File: config.mk
export PLATFORM = ihp-sg13g2
export DESIGN_NAME = spi_flash_reader
export DESIGN_NICKNAME = d
export VERILOG_FILES = /design/src/rtl/spi_flash_reader.sv
export SDC_FILE = /design/constraint.sdc
export NUM_CORES = 1
export LEC_CHECK = 0
export ABC_AREA = 1
export BUFFER_PORTS_ARGS = -buffer_cell sg13g2_buf_2
export CAP_MARGIN = 20
export CORE_ASPECT_RATIO = 1.1
export CORE_MARGIN = 25
export CORE_UTILIZATION = 42
export DETAILED_ROUTE_END_ITERATION = 6
export SETUP_SLACK_MARGIN = 0.1
export SLEW_MARGIN = 20
export SYNTH_ARGS = -nofsm -noshare
export SYNTH_HDL_FRONTEND = slang
export SYNTH_SLANG_ARGS = --single-unit
export TNS_END_PERCENT = 10
File: constraint.sdc
create_clock -name clk_i -period 1.96 [get_ports clk_i]
set_clock_uncertainty 0.1 [all_clocks]
set_input_delay 0.392 -clock clk_i [delete_from_list [all_inputs] [get_ports clk_i]]
set_output_delay 0.392 -clock clk_i [all_outputs]
set_load 0.05 [all_outputs]
File: src/rtl/spi_flash_reader.sv
// -----------------------------------------------------------------------------
// spi_flash_reader
//
// WISHBONE slave that streams bytes out of a SPI configuration flash. The host
// programs a 24-bit start address and a byte count, writes GO, and the block
// issues a READ command followed by the address, then clocks the requested
// number of data bytes into a receive FIFO that the host drains through the
// DATA register. SCK is held low whenever the FIFO is full at the start of a
// byte, so no byte is ever lost.
//
// Optional build macro: SPI_FAST_READ_EN
//   defined   : opcode 8'h0B, 8 dummy SCK cycles between address and data,
//               CTRL/STAT bit31 reads 1.
//   undefined : opcode READ_CMD, no dummy cycles, CTRL/STAT bit31 reads 0.
//
// Ports
//   clk_i, rst_n_i   system clock, asynchronous active-low reset
//   cyc_i, stb_i     WISHBONE cycle/strobe (ack_o = cyc_i & stb_i)
//   we_i, adr_i      write enable, byte address (adr_i[3:2] selects register)
//   dat_i, sel_i     write data, byte selects (ignored, full-word writes)
//   dat_o, ack_o     read data, acknowledge (zero wait states)
//   err_o, rty_o     tied low
//   CS_B, SCK, MOSI  SPI outputs (mode 0, MSB first)
//   MISO             SPI input
//
// Register map (adr_i[3:2])
//   0 CTRL/STAT  W: bit0 GO, bit1 ABORT, bit2 clear FIFO + sticky bits
//                R: bit0 BUSY, bit1 DONE, bit2 UFLOW, [15:8] FIFO count,
//                   bit31 fast-read build
//   1 ADDR       [23:0]
//   2 LENGTH     [15:0]
//   3 DATA       R: pop {not_empty, 23'b0, byte}; empty read returns 0, sets UFLOW
// -----------------------------------------------------------------------------
module spi_flash_reader #(
    parameter int unsigned CLK_DIV   = 2,
    parameter int unsigned FIFO_LOG2 = 4,
    parameter logic [7:0]  READ_CMD  = 8'h03
) (
    input  logic        clk_i,
    input  logic        rst_n_i,
    input  logic        cyc_i,
    input  logic        stb_i,
    input  logic        we_i,
    input  logic [5:0]  adr_i,
    input  logic [31:0] dat_i,
    input  logic [3:0]  sel_i,
    output logic [31:0] dat_o,
    output logic        ack_o,
    output logic        err_o,
    output logic        rty_o,
    output logic        CS_B,
    output logic        SCK,
    output logic        MOSI,
    input  logic        MISO
);

    localparam int unsigned            LP_CW      = FIFO_LOG2 + 1;
    localparam logic [LP_CW-1:0]       LP_FULL    = LP_CW'(1 << FIFO_LOG2);
    localparam logic [LP_CW-1:0]       LP_CNT_ONE = LP_CW'(1);
    localparam logic [FIFO_LOG2-1:0]   LP_PTR_ONE = FIFO_LOG2'(1);
    localparam logic [7:0]             LP_RELOAD  = 8'(CLK_DIV - 1);

`ifdef SPI_FAST_READ_EN
    localparam logic [7:0] LP_OPCODE = 8'h0B;
    localparam logic       LP_FAST   = 1'b1;
`else
    localparam logic [7:0] LP_OPCODE = READ_CMD;
    localparam logic       LP_FAST   = 1'b0;
`endif

    typedef enum logic [2:0] {
        ST_IDLE  = 3'd0,
        ST_SETUP = 3'd1,
        ST_CMD   = 3'd2,
        ST_ADDR  = 3'd3,
`ifdef SPI_FAST_READ_EN
        ST_DUMMY = 3'd4,
`endif
        ST_DATA  = 3'd5,
        ST_HOLD  = 3'd6
    } state_t;

    // FSM / shift engine
    state_t             r_state, w_state_nxt;
    logic [7:0]         r_div, w_div_nxt;
    logic               r_sck, w_sck_nxt;
    logic [4:0]         r_bits, w_bits_nxt;
    logic [31:0]        r_tx, w_tx_nxt;
    logic [7:0]         r_rx, w_rx_nxt;
    logic [15:0]        r_bytes, w_bytes_nxt;
    logic               r_abort_pend;
    logic               r_cs_b, w_cs_b_nxt;
    logic               r_mosi, w_mosi_nxt;
    logic               w_push;
    logic               w_fsm_done;
    logic               w_tick;
    logic               w_stall;

    // Host-visible registers
    logic [23:0]        r_addr;
    logic [15:0]        r_length;
    logic               r_done;
    logic               r_uflow;

    // Receive FIFO
    logic [7:0]         r_mem [0:(1 << FIFO_LOG2)-1];
    logic [FIFO_LOG2-1:0] r_wptr, r_rptr;
    logic [LP_CW-1:0]   r_count;

    // Bus decode
    logic               w_acc, w_wr, w_rd;
    logic               w_go, w_abort, w_clr;
    logic               w_data_rd, w_empty, w_full, w_pop;
    logic               w_done_set, w_busy;
    logic [31:0]        w_dat;
    logic               w_unused_bits;

    assign w_acc     = cyc_i & stb_i;
    assign w_wr      = w_acc & we_i;
    assign w_rd      = w_acc & ~we_i;
    assign w_go      = w_wr & (adr_i[3:2] == 2'd0) & dat_i[0];
    assign w_abort   = w_wr & (adr_i[3:2] == 2'd0) & dat_i[1];
    assign w_clr     = w_wr & (adr_i[3:2] == 2'd0) & dat_i[2];
    assign w_data_rd = w_rd & (adr_i[3:2] == 2'd3);
    assign w_empty   = (r_count == {LP_CW{1'b0}});
    assign w_full    = (r_count == LP_FULL);
    assign w_pop     = w_data_rd & ~w_empty;
    assign w_busy    = (r_state != ST_IDLE);
    assign w_tick    = (r_div == 8'd0);
    // A new data byte may not start its first SCK rise while the FIFO is full.
    assign w_stall   = (r_state == ST_DATA) & ~r_sck & (r_bits == 5'd7) & w_full;
    assign w_done_set = w_fsm_done | (w_go & (r_state == ST_IDLE) & (r_length == 16'd0));

    assign w_unused_bits = ^{sel_i, adr_i[5:4], adr_i[1:0], dat_i[31:24]};

    assign ack_o = w_acc;
    assign err_o = 1'b0;
    assign rty_o = 1'b0;
    assign dat_o = w_dat;
    assign CS_B  = r_cs_b;
    assign SCK   = r_sck;
    assign MOSI  = r_mosi;

    // Pin values follow the next state so CS_B/MOSI change together with it.
    assign w_cs_b_nxt = (w_state_nxt == ST_IDLE) | (w_state_nxt == ST_HOLD);
    assign w_mosi_nxt = ((w_state_nxt == ST_CMD) | (w_state_nxt == ST_ADDR)) ? w_tx_nxt[31] : 1'b0;

    // Read data multiplexer
    always_comb begin
        w_dat = 32'h0000_0000;
        case (adr_i[3:2])
            2'd0: w_dat = {LP_FAST, 15'h0000, 8'(r_count), 5'b00000, r_uflow, r_done, w_busy};
            2'd1: w_dat = {8'h00, r_addr};
            2'd2: w_dat = {16'h0000, r_length};
            2'd3: begin
                if (w_empty) begin
                    w_dat = 32'h0000_0000;
                end else begin
                    w_dat = {1'b1, 23'h000000, r_mem[r_rptr]};
                end
            end
            default: w_dat = 32'h0000_0000;
        endcase
    end

    // Next-state and shift-engine logic
    always_comb begin
        w_state_nxt = r_state;
        w_div_nxt   = r_div;
        w_sck_nxt   = r_sck;
        w_bits_nxt  = r_bits;
        w_tx_nxt    = r_tx;
        w_rx_nxt    = r_rx;
        w_bytes_nxt = r_bytes;
        w_push      = 1'b0;
        w_fsm_done  = 1'b0;
        case (r_state)
            ST_IDLE: begin
                w_sck_nxt = 1'b0;
                w_div_nxt = LP_RELOAD;
                if (w_go && (r_length != 16'd0)) begin
                    w_state_nxt = ST_SETUP;
                    w_tx_nxt    = {LP_OPCODE, r_addr};
                    w_bytes_nxt = r_length;
                end else begin
                    w_state_nxt = ST_IDLE;
                end
            end
            ST_SETUP: begin
                if (r_abort_pend) begin
                    w_state_nxt = ST_HOLD;
                    w_div_nxt   = LP_RELOAD;
                end else if (w_tick) begin
                    w_state_nxt = ST_CMD;
                    w_bits_nxt  = 5'd7;
                    w_div_nxt   = LP_RELOAD;
                end else begin
                    w_div_nxt = r_div - 8'd1;
                end
            end
`ifdef SPI_FAST_READ_EN
            ST_CMD, ST_ADDR, ST_DUMMY, ST_DATA: begin
`else
            ST_CMD, ST_ADDR, ST_DATA: begin
`endif
                if (!r_sck) begin
                    // Low half: the only place an abort or a full-FIFO stall can act.
                    if (r_abort_pend) begin
                        w_state_nxt = ST_HOLD;
                        w_div_nxt   = LP_RELOAD;
                    end else if (w_stall) begin
                        w_div_nxt = LP_RELOAD;
                    end else if (w_tick) begin
                        w_sck_nxt = 1'b1;
                        w_div_nxt = LP_RELOAD;
                        w_rx_nxt  = {r_rx[6:0], MISO};
                    end else begin
                        w_div_nxt = r_div - 8'd1;
                    end
                end else begin
                    if (w_tick) begin
                        w_sck_nxt = 1'b0;
                        w_div_nxt = LP_RELOAD;
                        w_tx_nxt  = {r_tx[30:0], 1'b0};
                        if (r_abort_pend) begin
                            // Falling edge is a low point: drop any partial byte.
                            w_state_nxt = ST_HOLD;
                        end else if (r_bits != 5'd0) begin
                            w_bits_nxt = r_bits - 5'd1;
                        end else begin
                            case (r_state)
                                ST_CMD: begin
                                    w_state_nxt = ST_ADDR;
                                    w_bits_nxt  = 5'd23;
                                end
                                ST_ADDR: begin
`ifdef SPI_FAST_READ_EN
                                    w_state_nxt = ST_DUMMY;
`else
                                    w_state_nxt = ST_DATA;
`endif
                                    w_bits_nxt  = 5'd7;
                                end
`ifdef SPI_FAST_READ_EN
                                ST_DUMMY: begin
                                    w_state_nxt = ST_DATA;
                                    w_bits_nxt  = 5'd7;
                                end
`endif
                                ST_DATA: begin
                                    w_push      = 1'b1;
                                    w_bytes_nxt = r_bytes - 16'd1;
                                    w_bits_nxt  = 5'd7;
                                    if (r_bytes == 16'd1) begin
                                        w_state_nxt = ST_HOLD;
                                    end else begin
                                        w_state_nxt = ST_DATA;
                                    end
                                end
                                default: w_state_nxt = ST_IDLE;
                            endcase
                        end
                    end else begin
                        w_div_nxt = r_div - 8'd1;
                    end
                end
            end
            ST_HOLD: begin
                w_sck_nxt = 1'b0;
                if (w_tick) begin
                    w_state_nxt = ST_IDLE;
                    w_fsm_done  = 1'b1;
                end else begin
                    w_div_nxt = r_div - 8'd1;
                end
            end
            default: begin
                w_state_nxt = ST_IDLE;
                w_sck_nxt   = 1'b0;
                w_div_nxt   = LP_RELOAD;
            end
        endcase
    end

    // FSM state, shift engine and SPI pin registers
    always_ff @(posedge clk_i or negedge rst_n_i) begin
        if (!rst_n_i) begin
            r_state <= ST_IDLE;
            r_div   <= LP_RELOAD;
            r_sck   <= 1'b0;
            r_bits  <= 5'd0;
            r_tx    <= 32'h0000_0000;
            r_rx    <= 8'h00;
            r_bytes <= 16'h0000;
            r_cs_b  <= 1'b1;
            r_mosi  <= 1'b0;
        end else begin
            r_state <= w_state_nxt;
            r_div   <= w_div_nxt;
            r_sck   <= w_sck_nxt;
            r_bits  <= w_bits_nxt;
            r_tx    <= w_tx_nxt;
            r_rx    <= w_rx_nxt;
            r_bytes <= w_bytes_nxt;
            r_cs_b  <= w_cs_b_nxt;
            r_mosi  <= w_mosi_nxt;
        end
    end

    // Abort request, held until the engine reaches HOLD or IDLE
    always_ff @(posedge clk_i or negedge rst_n_i) begin
        if (!rst_n_i) begin
            r_abort_pend <= 1'b0;
        end else if (w_abort && (r_state != ST_IDLE) && (r_state != ST_HOLD)) begin
            r_abort_pend <= 1'b1;
        end else if ((w_state_nxt == ST_IDLE) || (w_state_nxt == ST_HOLD)) begin
            r_abort_pend <= 1'b0;
        end
    end

    // Host registers and sticky status bits
    always_ff @(posedge clk_i or negedge rst_n_i) begin
        if (!rst_n_i) begin
            r_addr   <= 24'h000000;
            r_length <= 16'h0000;
            r_done   <= 1'b0;
            r_uflow  <= 1'b0;
        end else begin
            if (w_wr && (adr_i[3:2] == 2'd1)) begin
                r_addr <= dat_i[23:0];
            end
            if (w_wr && (adr_i[3:2] == 2'd2)) begin
                r_length <= dat_i[15:0];
            end
            // A completion that coincides with a clear still gets reported.
            r_done  <= w_done_set | (r_done & ~w_clr);
            r_uflow <= (w_data_rd & w_empty) | (r_uflow & ~w_clr);
        end
    end

    // FIFO pointers and occupancy; a clear empties it but keeps a same-cycle push
    always_ff @(posedge clk_i or negedge rst_n_i) begin
        if (!rst_n_i) begin
            r_wptr  <= {FIFO_LOG2{1'b0}};
            r_rptr  <= {FIFO_LOG2{1'b0}};
            r_count <= {LP_CW{1'b0}};
        end else begin
            if (w_push) begin
                r_wptr <= r_wptr + LP_PTR_ONE;
            end
            if (w_clr) begin
                r_rptr  <= r_wptr;
                r_count <= {{FIFO_LOG2{1'b0}}, w_push};
            end else begin
                if (w_pop) begin
                    r_rptr <= r_rptr + LP_PTR_ONE;
                end
                case ({w_push, w_pop})
                    2'b10:   r_count <= r_count + LP_CNT_ONE;
                    2'b01:   r_count <= r_count - LP_CNT_ONE;
                    default: r_count <= r_count;
                endcase
            end
        end
    end

    // FIFO storage
    always_ff @(posedge clk_i) begin
        if (w_push) begin
            r_mem[r_wptr] <= r_rx;
        end
    end

endmodule

Word level (Yosys, flattened, before mapping) --
Memories as Yosys holds them, arrays and structs flattened. Index checks and enable logic that the tools add are counted. W data, S select, Z words.
Word-level totals: output and inout bits 38, memories 1, RAM bits 128, flip-flop bits (word level) 131, logic and storage cells 169, input port bits 48
Memory list:
- r_mem | depth 16, bits a word 8, rd ports 1, clocked after Yosys merged registers in 0, write ports 1, RTL line 106 | logic [7:0] r_mem [0:(1 << FIFO_LOG2)-1];
Cells by class: mux-type cells 62, add/sub/neg operators 7, bitwise logic cells 28, reduce and logical (&&, ||, !) cells 26, eq/ne operators 27
Operators with widths (count):
- $mux W32 | 4
- $pmux W32 S4 | 1
- $mux W16 | 6
- $pmux W32 S2 | 1
- $mux W8 | 6
- $mux W5 | 7
- $pmux W16 S2 | 1
- $pmux W5 S2 | 3
- $mux W3 | 8
- $pmux W8 S3 | 1
- $mux W1 | 18
- $and A1 B1 Y1 | 17
- $eq A16 B1 Y1 const B | 1
- $logic_not A16 Y1 | 1
- $ne A2 B2 Y1 const B | 8
- $reduce_bool A16 Y1 | 1
- $sub A16 B1 Y16 const B | 1
- $reduce_and A7 Y1 | 2
- $eq A3 B2 Y1 const B | 4
- $pmux W3 S4 | 1
- $sub A5 B1 Y5 const B | 2
- $eq A3 B3 Y1 const B | 3
- $pmux W3 S3 | 1
- $add A4 B1 Y4 const B | 2
- 28 further kinds | 50

Longest topological paths before layout --
Gate-level depths: netlist of the first run.
depth in word-level cells 12, depth in mapped cells 17, mapped depth without buffers 16

Worst setup path after synthesis of the first run --
Ideal clock, no wire load.
kind reg2out, from register r_rptr[1], to output port dat_o[0], required time 1468 ps, arrival time 1341 ps, slack 127 ps, buffers on the path 1, stages on the path, launching flop included 8, path through dfrbpq_1 buf_1 inv_1 nor2_1 nand3_1 and4_1 o21ai_1 nand4_1
On the way: longest elaborated chain between the ends 3
RTL lines:
- from (decl) | RTL line 107 | logic [FIFO_LOG2-1:0] r_wptr, r_rptr;
- from (signal assigned) | RTL line 345 | r_rptr <= {FIFO_LOG2{1'b0}};
- from (signal assigned) | RTL line 352 | r_rptr <= r_wptr;
- from (signal assigned) | RTL line 356 | r_rptr <= r_rptr + LP_PTR_ONE;
- $mem_v2 Z16 W8
- $mux W32 | RTL line 156 | if (w_empty) begin
- $pmux W32 S4 | RTL line 151 | case (adr_i[3:2])
- to (decl) | RTL line 47 | output logic [31:0] dat_o,
No other way between the ends.

Worst setup path after layout of the first run --
from register r_div[0], to register r_div[3]
On the way: longest elaborated chain between the ends 6, elaborated cells between the ends (all ways) 10, those cells by class add/sub: 1; eq/ne: 1; mux: 7; reduce/logical: 1
RTL lines:
- from (decl) | RTL line 85 | logic [7:0] r_div, w_div_nxt;
- from (signal assigned) | RTL line 299 | r_div <= w_div_nxt;
- $sub A8 B1 Y8 / $logic_not A8 Y1 (equally long branches)
- $mux W8 | RTL line 193, 213, 221
- $mux W8 | RTL line 211 | end else if (w_stall) begin
- $mux W8 | RTL line 208 | if (r_abort_pend) begin
- $mux W8 | RTL line 206 | if (!r_sck) begin
- $pmux W8 S3 | RTL line 177 | case (r_state)
Parallel ways exist; a longest one is shown, timed or not. The select of a mux whose other input is x is not followed. A chain may end at the register's enable or synchronous reset.

==> impl_metrics.yaml, run 1 <==
synth:
  yosysTopAreaCell: "dfrbpq_1"
  ys_types: 34
  syn_area_mm2: 0.0228
  synth-seq-cells: 259
  synth_area_leaders: "dfrbpq_1, o21ai_1, nand2_1"
  yosysMostFrequentCell: "nand2_1"
  syn_area_per_cell_um2: 15.5
  synth_common_cells: "nand2_1, o21ai_1, dfrbpq_1, inv_1, a21oi_1"
  synth_top_area_share_pct: 55.6
  ys_seq_area_share_pct: 55.6
  synth_flop_cell: "dfrbpq_1"
  synth_cells: 1472
  yosysWarnings: 1
clock_network:
  cts_root_buffer: "buf_8"
  clock_path_buffers: 3
  hold_buffers: 0
  numClockSinks: 259
  clkTransAtPathRegs_ps: 20
  htreeDepth: 3
  clk_latency_ps: 310
  tritoncts: "built"
  cts_buffers: 42
floorplanning:
  io_pins: 86
  die-width_um: 272
  die_h_um: 295
  start_util_pct: 42.6
  core_area_mm2: 0.0536
  tap_cells: 0
  rows: 64
  die-area_mm2: 0.0802
placed_design:
  post-place-ws_ps: 34.3
  dp_hpwl_um: 35900
  io_buffers: 60
  gp_congestion: 0.521
timing:
  finalCritPeriodShare_pct: 107
  setup_violations: 9
  min_period_ps: 2100
  slew_violations: 0
  drv_fanout: 0
  final_hold_viol_count: 0
  worst_slack_ps: -137
  rsz0062_at_grt: "true"
  relSlewSlack_pct: 88.4
  fin_setup_tns_ps: -616
  fmax_mhz: 477
  worst_pin_slew_ps: 290
route:
  vias: 11000
  drtAntennaViolNets: 0
  post_drt_wl_per_cell_um: 25.2
  firstDrtPassIters: 5
  drcViolationCount: 0
  viasPerCell: 5.87
  drt_iter0_drc: 655
  routed_wl_um: 47400
global_route:
  gr-max-usage-layer: "Metal2"
  grt_pass1_wl_um: 72800
  grt_max_degree: 9
  grt_usage_pct: 7.63
  gr-usage-metal4_pct: 0.270
  grt_use_metal2_pct: 20.1
  grt_antenna_before_repair: 0
  grt_pass1_vias: 10900
  metal3_usage_pct: 11.1
  grt_overflow_total: 0
min_path:
  min_path_type: "in -> reg"
  hold_depth: 3
final_layout:
  nets: 1924
  fillers: 2929
  diodes: 0
  synthToLayoutAreaGrowth_pct: 25.7
  layout-drive-gt1-share_pct: 15.9
  utilization_pct: 53.5
power_and_ir_drop:
  switching_share_pct: 21.5
  power.share.combinational_pct: 16.0
  switching_power_uw: 3360
  p_seq_share_pct: 51.9
  cellLeakagePower_uw: 1.75
  clock_power_share_pct: 32.1
  ir_drop_v: 0.0203
  p_int_uw: 12200
  power.density_mw_per_mm2: 543
  total_power_uw: 15600
run_status:
  violations: "negative setup slack"
  status: "finished with violations"
setup_path:
  cp-start-kind: "flip-flop"
  arrival_ps: 2180
  crit_type: "reg -> reg"
  reg2reg_depth: 22
  worstPathMaxFanout: 3
  end_kind: "flip-flop"
  required_ps: 2040
run:
  drv_cap: 0
logic make-up after synthesis:
family | Yosys count | synth area share (%)
xor gates and xnor gates | 11 | 0.699
and+or+nand+nor | 536 | 18.9
buffers and inverters | 243 | 7.09
AOI/OAI and AO/OA | 413 | 17.1
other | 2 | 0.0636
muxes | 8 | 0.636
DFF | 259 | 55.6
layout by cell type (no fill, tap or decap), types with 15 or more instances in the layout:
cell | synthesis | layout
o21ai_1 | 269 | 269
buf_16 | 0 | 42
dfrbpq_1 | 259 | 255
nor3_1 | 19 | 15
buf_1 | 67 | 155
nand3_1 | 49 | 49
buf_2 | 7 | 93
a22oi_1 | 43 | 43
nor2_1 | 54 | 43
nand2_2 | 17 | 36
a21oi_1 | 85 | 76
inv_1 | 152 | 145
buf_4 | 14 | 24
nand2_1 | 332 | 313
buf_8 | 1 | 50
tiehi | 1 | 128
routing by layer:
layer / routed length, um / vias to the layer above
Metal1: - / 5769
Metal2: 26300 / 4965
Metal4: 2370 / 0
Metal5: 0 / -
Metal3: 18700 / 314
worst max-delay path, stage by stage (launching register included):
cell and delay, ps:
dfrbpq_2 190, inv_4 30, nor3_2 130, buf_1 120, buf_1 80, buf_1 70, buf_1 70, buf_1 70
buf_1 80, buf_1 70, buf_1 60, buf_1 70, buf_1 70, buf_1 60, buf_1 70, buf_1 80
buf_1 70, buf_1 80, buf_1 80, buf_1 70, buf_1 90, xnor2_1 80, nor3_2 70
power by group through the flow:
stage / logic, uW / registers, uW / clock network, uW
final: 2500 / 8090 / 5000
after global routing: 2750 / 8130 / 5240
after CTS: 2420 / 8090 / 5040
after detailed placement: 2200 / 8140 / 0
after global placement: 2190 / 8120 / 0
after floorplan: 1320 / 8030 / 0
path summary, 6_finish.rpt:
path | slack (ps) | to | startpoint
max | -140 | r_div[3] | r_div[0]
min | 180 | r_rx[0] | MISO
max reg2reg | -140 | r_div[3] | r_div[0]
min reg2reg | 190 | r_mem[11][7] | r_mem[11][7]
max in group asynchronous | 890 | r_rptr[2] | rst_n_i
min in group asynchronous | 410 | r_addr[8] | rst_n_i
state kept, by name, indices dropped and copies added, names as in the netlist, 5 cells and up:
name      flops
r_addr       24
r_length     16
r_rx          8
r_div         8
r_count       5
r_bytes      16
r_tx         32
r_mem       128
r_bits        5
through the flow:
stage,hold slack [ps],instance area (um^2),cells
4_1_cts,145,27700,1834
3_3_place_gp,178,25300,1776
5_1_grt,137,28700,1882
6_report,177,28700,1882
3_5_place_dp,180,25300,1776
2_1_floorplan,167,23800,1607
area by class of cell:
class / count / area, um^2 / area share [%]
Inverter: 154 / 862 / 3.00
Timing Repair Buffer: 314 / 3330 / 11.6
Multi-Input combinational cell: 968 / 8770 / 30.5
Sequential cell: 259 / 12700 / 44.2
Tie cell: 137 / 994 / 3.46
Clock buffer: 50 / 2070 / 7.22
repair_timing:
| item | CTS | global route |
|---|---|---|
| setup buffers | 8 | 48 |
| gates resized for setup | 52 | 136 |
| pin swaps | 12 | 34 |
| setup endpoints to repair | 122 | 204 |
| gates cloned | 0 | 0 |
Power figures use the tool's default switching activity.
==> run 2: changes to the inputs <==
CORE_UTILIZATION = 45   (was 42)
==> impl_metrics.yaml, run 2 (same netlist as run 1, synthesis figures left out) <==
route:
  drcViolationCount: 0
  drtAntennaViolNets: 0
  drt_iter0_drc: 598
  routed_wl_um: 46700
  post_drt_wl_per_cell_um: 25.3
  vias: 11000
  viasPerCell: 5.97
  firstDrtPassIters: 4
setup_path:
  worstPathMaxFanout: 8
  path_delay_family: "compound AO/OA/AOI/OAI gates"
  crit_type: "reg -> out"
  required_ps: 1470
  path_cells: "buf_8 > buf_16 > buf_16 > a21oi_2 > o21ai_1 > a221oi_1 > nor3_2 > nand2b_1 > buf_8"
  path_buf_inv: 4
  cp-start-kind: "flip-flop"
  end_kind: "primary output"
  crit_slowest_cell: "a221oi_1"
  slowest_delay_ps: 360
  arrival_ps: 1590
clock_network:
  clk_latency_ps: 300
  tritoncts: "built"
  cts_buffers: 42
  hold_buffers: 0
  clock_path_buffers: 3
  htreeDepth: 3
  numClockSinks: 259
  clkTransAtPathRegs_ps: 30
  cts_root_buffer: "buf_8"
global_route:
  grt_overflow_total: 0
  grt_antenna_before_repair: 0
  gr-max-usage-layer: "Metal2"
  grt_pass1_vias: 10800
  grt_pass1_wl_um: 71700
  grt_max_degree: 9
  gr-usage-metal4_pct: 0.0745
  grt_usage_pct: 7.98
  grt_use_metal2_pct: 21.2
  metal3_usage_pct: 11.7
floorplanning:
  die-width_um: 265
  io_pins: 86
  start_util_pct: 45.5
  tap_cells: 0
  die-area_mm2: 0.0758
  die_h_um: 286
  rows: 62
  core_area_mm2: 0.0502
timing:
  drv_fanout: 0
  worst_slack_ps: -119
  min_period_ps: 2080
  finalCritPeriodShare_pct: 106
  slew_violations: 0
  relSlewSlack_pct: 85.7
  final_hold_viol_count: 0
  rsz0062_at_grt: "true"
  worst_pin_slew_ps: 359
  fmax_mhz: 481
  setup_violations: 8
  fin_setup_tns_ps: -503
final_layout:
  layout-drive-gt1-share_pct: 15.4
  final_area_mm2: 0.0285
  top_regs: "r_mem (128), r_tx (32), r_addr (24)"
  largest_register: "r_mem"
  multi_input_area_mm2: 0.00872
  utilization_pct: 56.8
  seq_area_mm2: 0.0127
  final_common_cell: "nand2_1"
  diodes: 0
  synthToLayoutAreaGrowth_pct: 24.7
  layout_common_cells: "nand2_1, o21ai_1, dfrbpq_1"
  fin_cells: 1845
  fillers: 2730
  nets: 1887
  largest_reg_flops: 128
placed_design:
  dp_hpwl_um: 35700
  io_buffers: 60
  gp_congestion: 0.497
  placed_cells: 1783
  place_area_mm2: 0.0253
run:
  drv_cap: 0
run_status:
  status: "finished with violations"
  violations: "negative setup slack"
power_and_ir_drop:
  power.density_mw_per_mm2: 551
  cellLeakagePower_uw: 1.53
  ir_drop_v: 0.0111
min_path:
  min_path_type: "reg -> reg"
==> run 2: routing by layer <==
layer,part of all wire (%),routed length (um)
Metal2,56,26200
Metal3,40,18800
Metal4,3.7,1740
Metal5,0.0021,1
==> run 2: path summary, 6_finish.rpt <==
path                              from           end  slack [ps]  cells after the start
max                          r_rptr[2]      dat_o[3]        -120                      9
max reg2reg                   r_div[0]  r_mem[13][0]         120                     10
min reg2reg                r_mem[9][4]   r_mem[9][4]         180                      2
min in group asynchronous      rst_n_i    r_addr[19]         260                      1
max in group asynchronous      rst_n_i       r_rx[3]         940                      3
min                        r_mem[9][4]   r_mem[9][4]         180                      2
==> run 2: cell type report <==
type                    instances  area share, %
repair buffers                277           11.1
flip-flops and latches        259           44.6
inverters                     154           2.99
clock buffers                  50           7.27
tie cells                     137           3.49
multi-input cells             968           30.6
==> run 2: power breakdown <==
| group | total, uW | internal, uW | switching, uW |
|---|---|---|---|
| clock network | 5000 | 3360 | 1630 |
| logic | 2600 | 1140 | 1470 |
| registers | 8090 | 7840 | 249 |
| total | 15700 | 12300 | 3350 |
==> run 2: metrics by stage <==
| stage | setup slack, ps | power (uW) | hold WS, ps |
|---|---|---|---|
| after floorplan | 127 | 9350 | 167 |
| after detailed placement | -2.73 | 10300 | 181 |
| after global placement | 38.2 | 10200 | 177 |
| final | -119 | 15700 | 185 |
| after CTS | -165 | 15600 | 155 |
| after global routing | -229 | 16200 | 141 |
==> run 2: worst reg2reg max path, stage delays in order, from the launching register on <==
cell,delay (ps)
dfrbpq_1,190
inv_2,40
nor3_2,110
nand4_1,170
nor3_2,160
nand3_1,160
buf_8,130
nor3_2,250
nand2_2,180
buf_8,130
o21ai_1,90
==> run 2: what timing repair did <==
action	in CTS	in global routing
setup endpoints to repair	68	145
setup buffers	6	6
pin swaps	18	29
gates resized for setup	79	117
==> run 3: changes to the inputs <==
PLACE_DENSITY = 0.67   (was default)
clock period = 1.8 ns   (was 1.96 ns; I/O delays follow)
==> impl_metrics.yaml, run 3 (same netlist as run 1, synthesis figures left out) <==
run_status:
  status: "finished with violations"
  violations: "negative setup slack"
floorplanning:
  tap_cells: 0
  core_area_mm2: 0.0502
  io_pins: 86
  die-area_mm2: 0.0758
  rows: 62
  start_util_pct: 45.5
  die-width_um: 265
  die_h_um: 286
clock_network:
  htreeDepth: 3
  tritoncts: "built"
  cts_buffers: 42
  cts_root_buffer: "buf_8"
  clkTransAtPathRegs_ps: 30
  clock_path_buffers: 3
  clk_latency_ps: 310
  numClockSinks: 259
  hold_buffers: 0
setup_path:
  crit_slowest_cell: "dfrbpq_2"
  path_cells: "nand2_2 > nor2_2 > a22oi_1 > and4_1 > o21ai_1 > buf_2 > nand4_1 > buf_4"
  arrival_ps: 1600
  required_ps: 1340
  cp-start-kind: "flip-flop"
  slowest_delay_ps: 230
  crit_type: "reg -> out"
  end_kind: "primary output"
  worstPathMaxFanout: 7
  path_buf_inv: 2
  path_delay_family: "simple AND/OR/NAND/NOR gates"
min_path:
  min_path_type: "in -> reg"
final_layout:
  synthToLayoutAreaGrowth_pct: 28.0
  utilization_pct: 58.3
  multi_input_area_mm2: 0.00883
  largest_reg_flops: 128
  final_area_mm2: 0.0292
  fillers: 2639
  final_common_cell: "nand2_1"
  diodes: 0
  nets: 1951
  top_regs: "r_mem (128), r_tx (32), r_addr (24)"
  layout_common_cells: "nand2_1, o21ai_1, dfrbpq_1"
  largest_register: "r_mem"
  layout-drive-gt1-share_pct: 18.3
  seq_area_mm2: 0.0127
timing:
  slew_violations: 0
  whs_ps: 145
  worst_slack_ps: -258
  worst_pin_slew_ps: 291
  relSlewSlack_pct: 88.4
  fmax_mhz: 486
  drv_fanout: 0
  finalCritPeriodShare_pct: 114
  final_hold_viol_count: 0
  rsz0062_at_grt: "true"
  setup_violations: 11
  min_period_ps: 2060
placed_design:
  dp_hpwl_um: 35900
  gp_congestion: 0.506
  io_buffers: 60
  place_area_mm2: 0.0256
route:
  drtAntennaViolNets: 0
  post_drt_wl_per_cell_um: 25.1
  drt_iter0_drc: 687
  drcViolationCount: 0
  vias: 11400
  viasPerCell: 5.98
  firstDrtPassIters: 5
  routed_wl_um: 47900
global_route:
  grt_pass1_wl_um: 73100
  grt_use_metal2_pct: 21.2
  gr-usage-metal4_pct: 0.218
  grt_antenna_before_repair: 0
  grt_max_degree: 9
  gr-max-usage-layer: "Metal2"
  grt_pass1_vias: 11000
  grt_usage_pct: 8.08
  grt_overflow_total: 0
  metal3_usage_pct: 11.9
power_and_ir_drop:
  power.density_mw_per_mm2: 585
  total_power_uw: 17100
  cellLeakagePower_uw: 1.51
  ir_drop_v: 0.0199
run:
  drv_cap: 0
==> run 3: cell count changes in the layout (fill, tap and decap cells not counted), moves of 6 or more <==
cell / change
a21oi_2: -6
a21oi_1: +6
buf_8: +12
nand2_2: +12
inv_2: +8
nand2_1: -12
buf_2: +22
nor2_2: +7
buf_1: +34
nor2_1: -7
inv_1: -9
==> run 3: cell type report <==
type / count / share of cell area [%]
multi-input combinational: 968 / 30.2
tie: 137 / 3.40
inverter: 154 / 2.98
clock buffer: 50 / 7.09
timing repair buffer: 341 / 12.9
sequential: 259 / 43.4
==> run 3: what timing repair did <==
item / in CTS / in global routing
gates resized for setup: 116 / 109
pin swaps: 39 / 49
endpoints found under the setup margin: 179 / 225
setup buffers: 31 / 23
==> run 3: worst paths after layout <==
check	from	endpoint	slack, ps	cells past startpoint
max	r_rptr[0]	dat_o[2]	-260	8
min	dat_i[19]	r_addr[19]	140	2
max reg2reg	r_div[1]	r_div[4]	-80	20
min reg2reg	r_mem[13][4]	r_mem[13][4]	190	2
max in group asynchronous	rst_n_i	r_rptr[0]	890	3
min in group asynchronous	rst_n_i	r_addr[23]	320	2
==> run 3: layer usage <==
metal	vias to the layer above	wire length [um]
Metal2	5261	26600
Metal4	4	2180
Metal1	5820	-
Metal5	-	27
Metal3	330	19100
==> run 3: per-stage QoR <==
step / setup WS, ps / setup TNS (ps) / instances
floorplan: 34.4 / 0 / 1607
global placement: -25.8 / -172 / 1805
detailed placement: -90.7 / -3450 / 1805
CTS: -242 / -1710 / 1886
global route: -365 / -3700 / 1909
finish: -258 / -1930 / 1909
==> run 3: report_power, final <==
group / internal [uW] / switching, uW / total (uW)
sequential: 8530 / 272 / 8800
combinational: 1240 / 1620 / 2870
clock: 3660 / 1760 / 5420
total: 13400 / 3660 / 17100
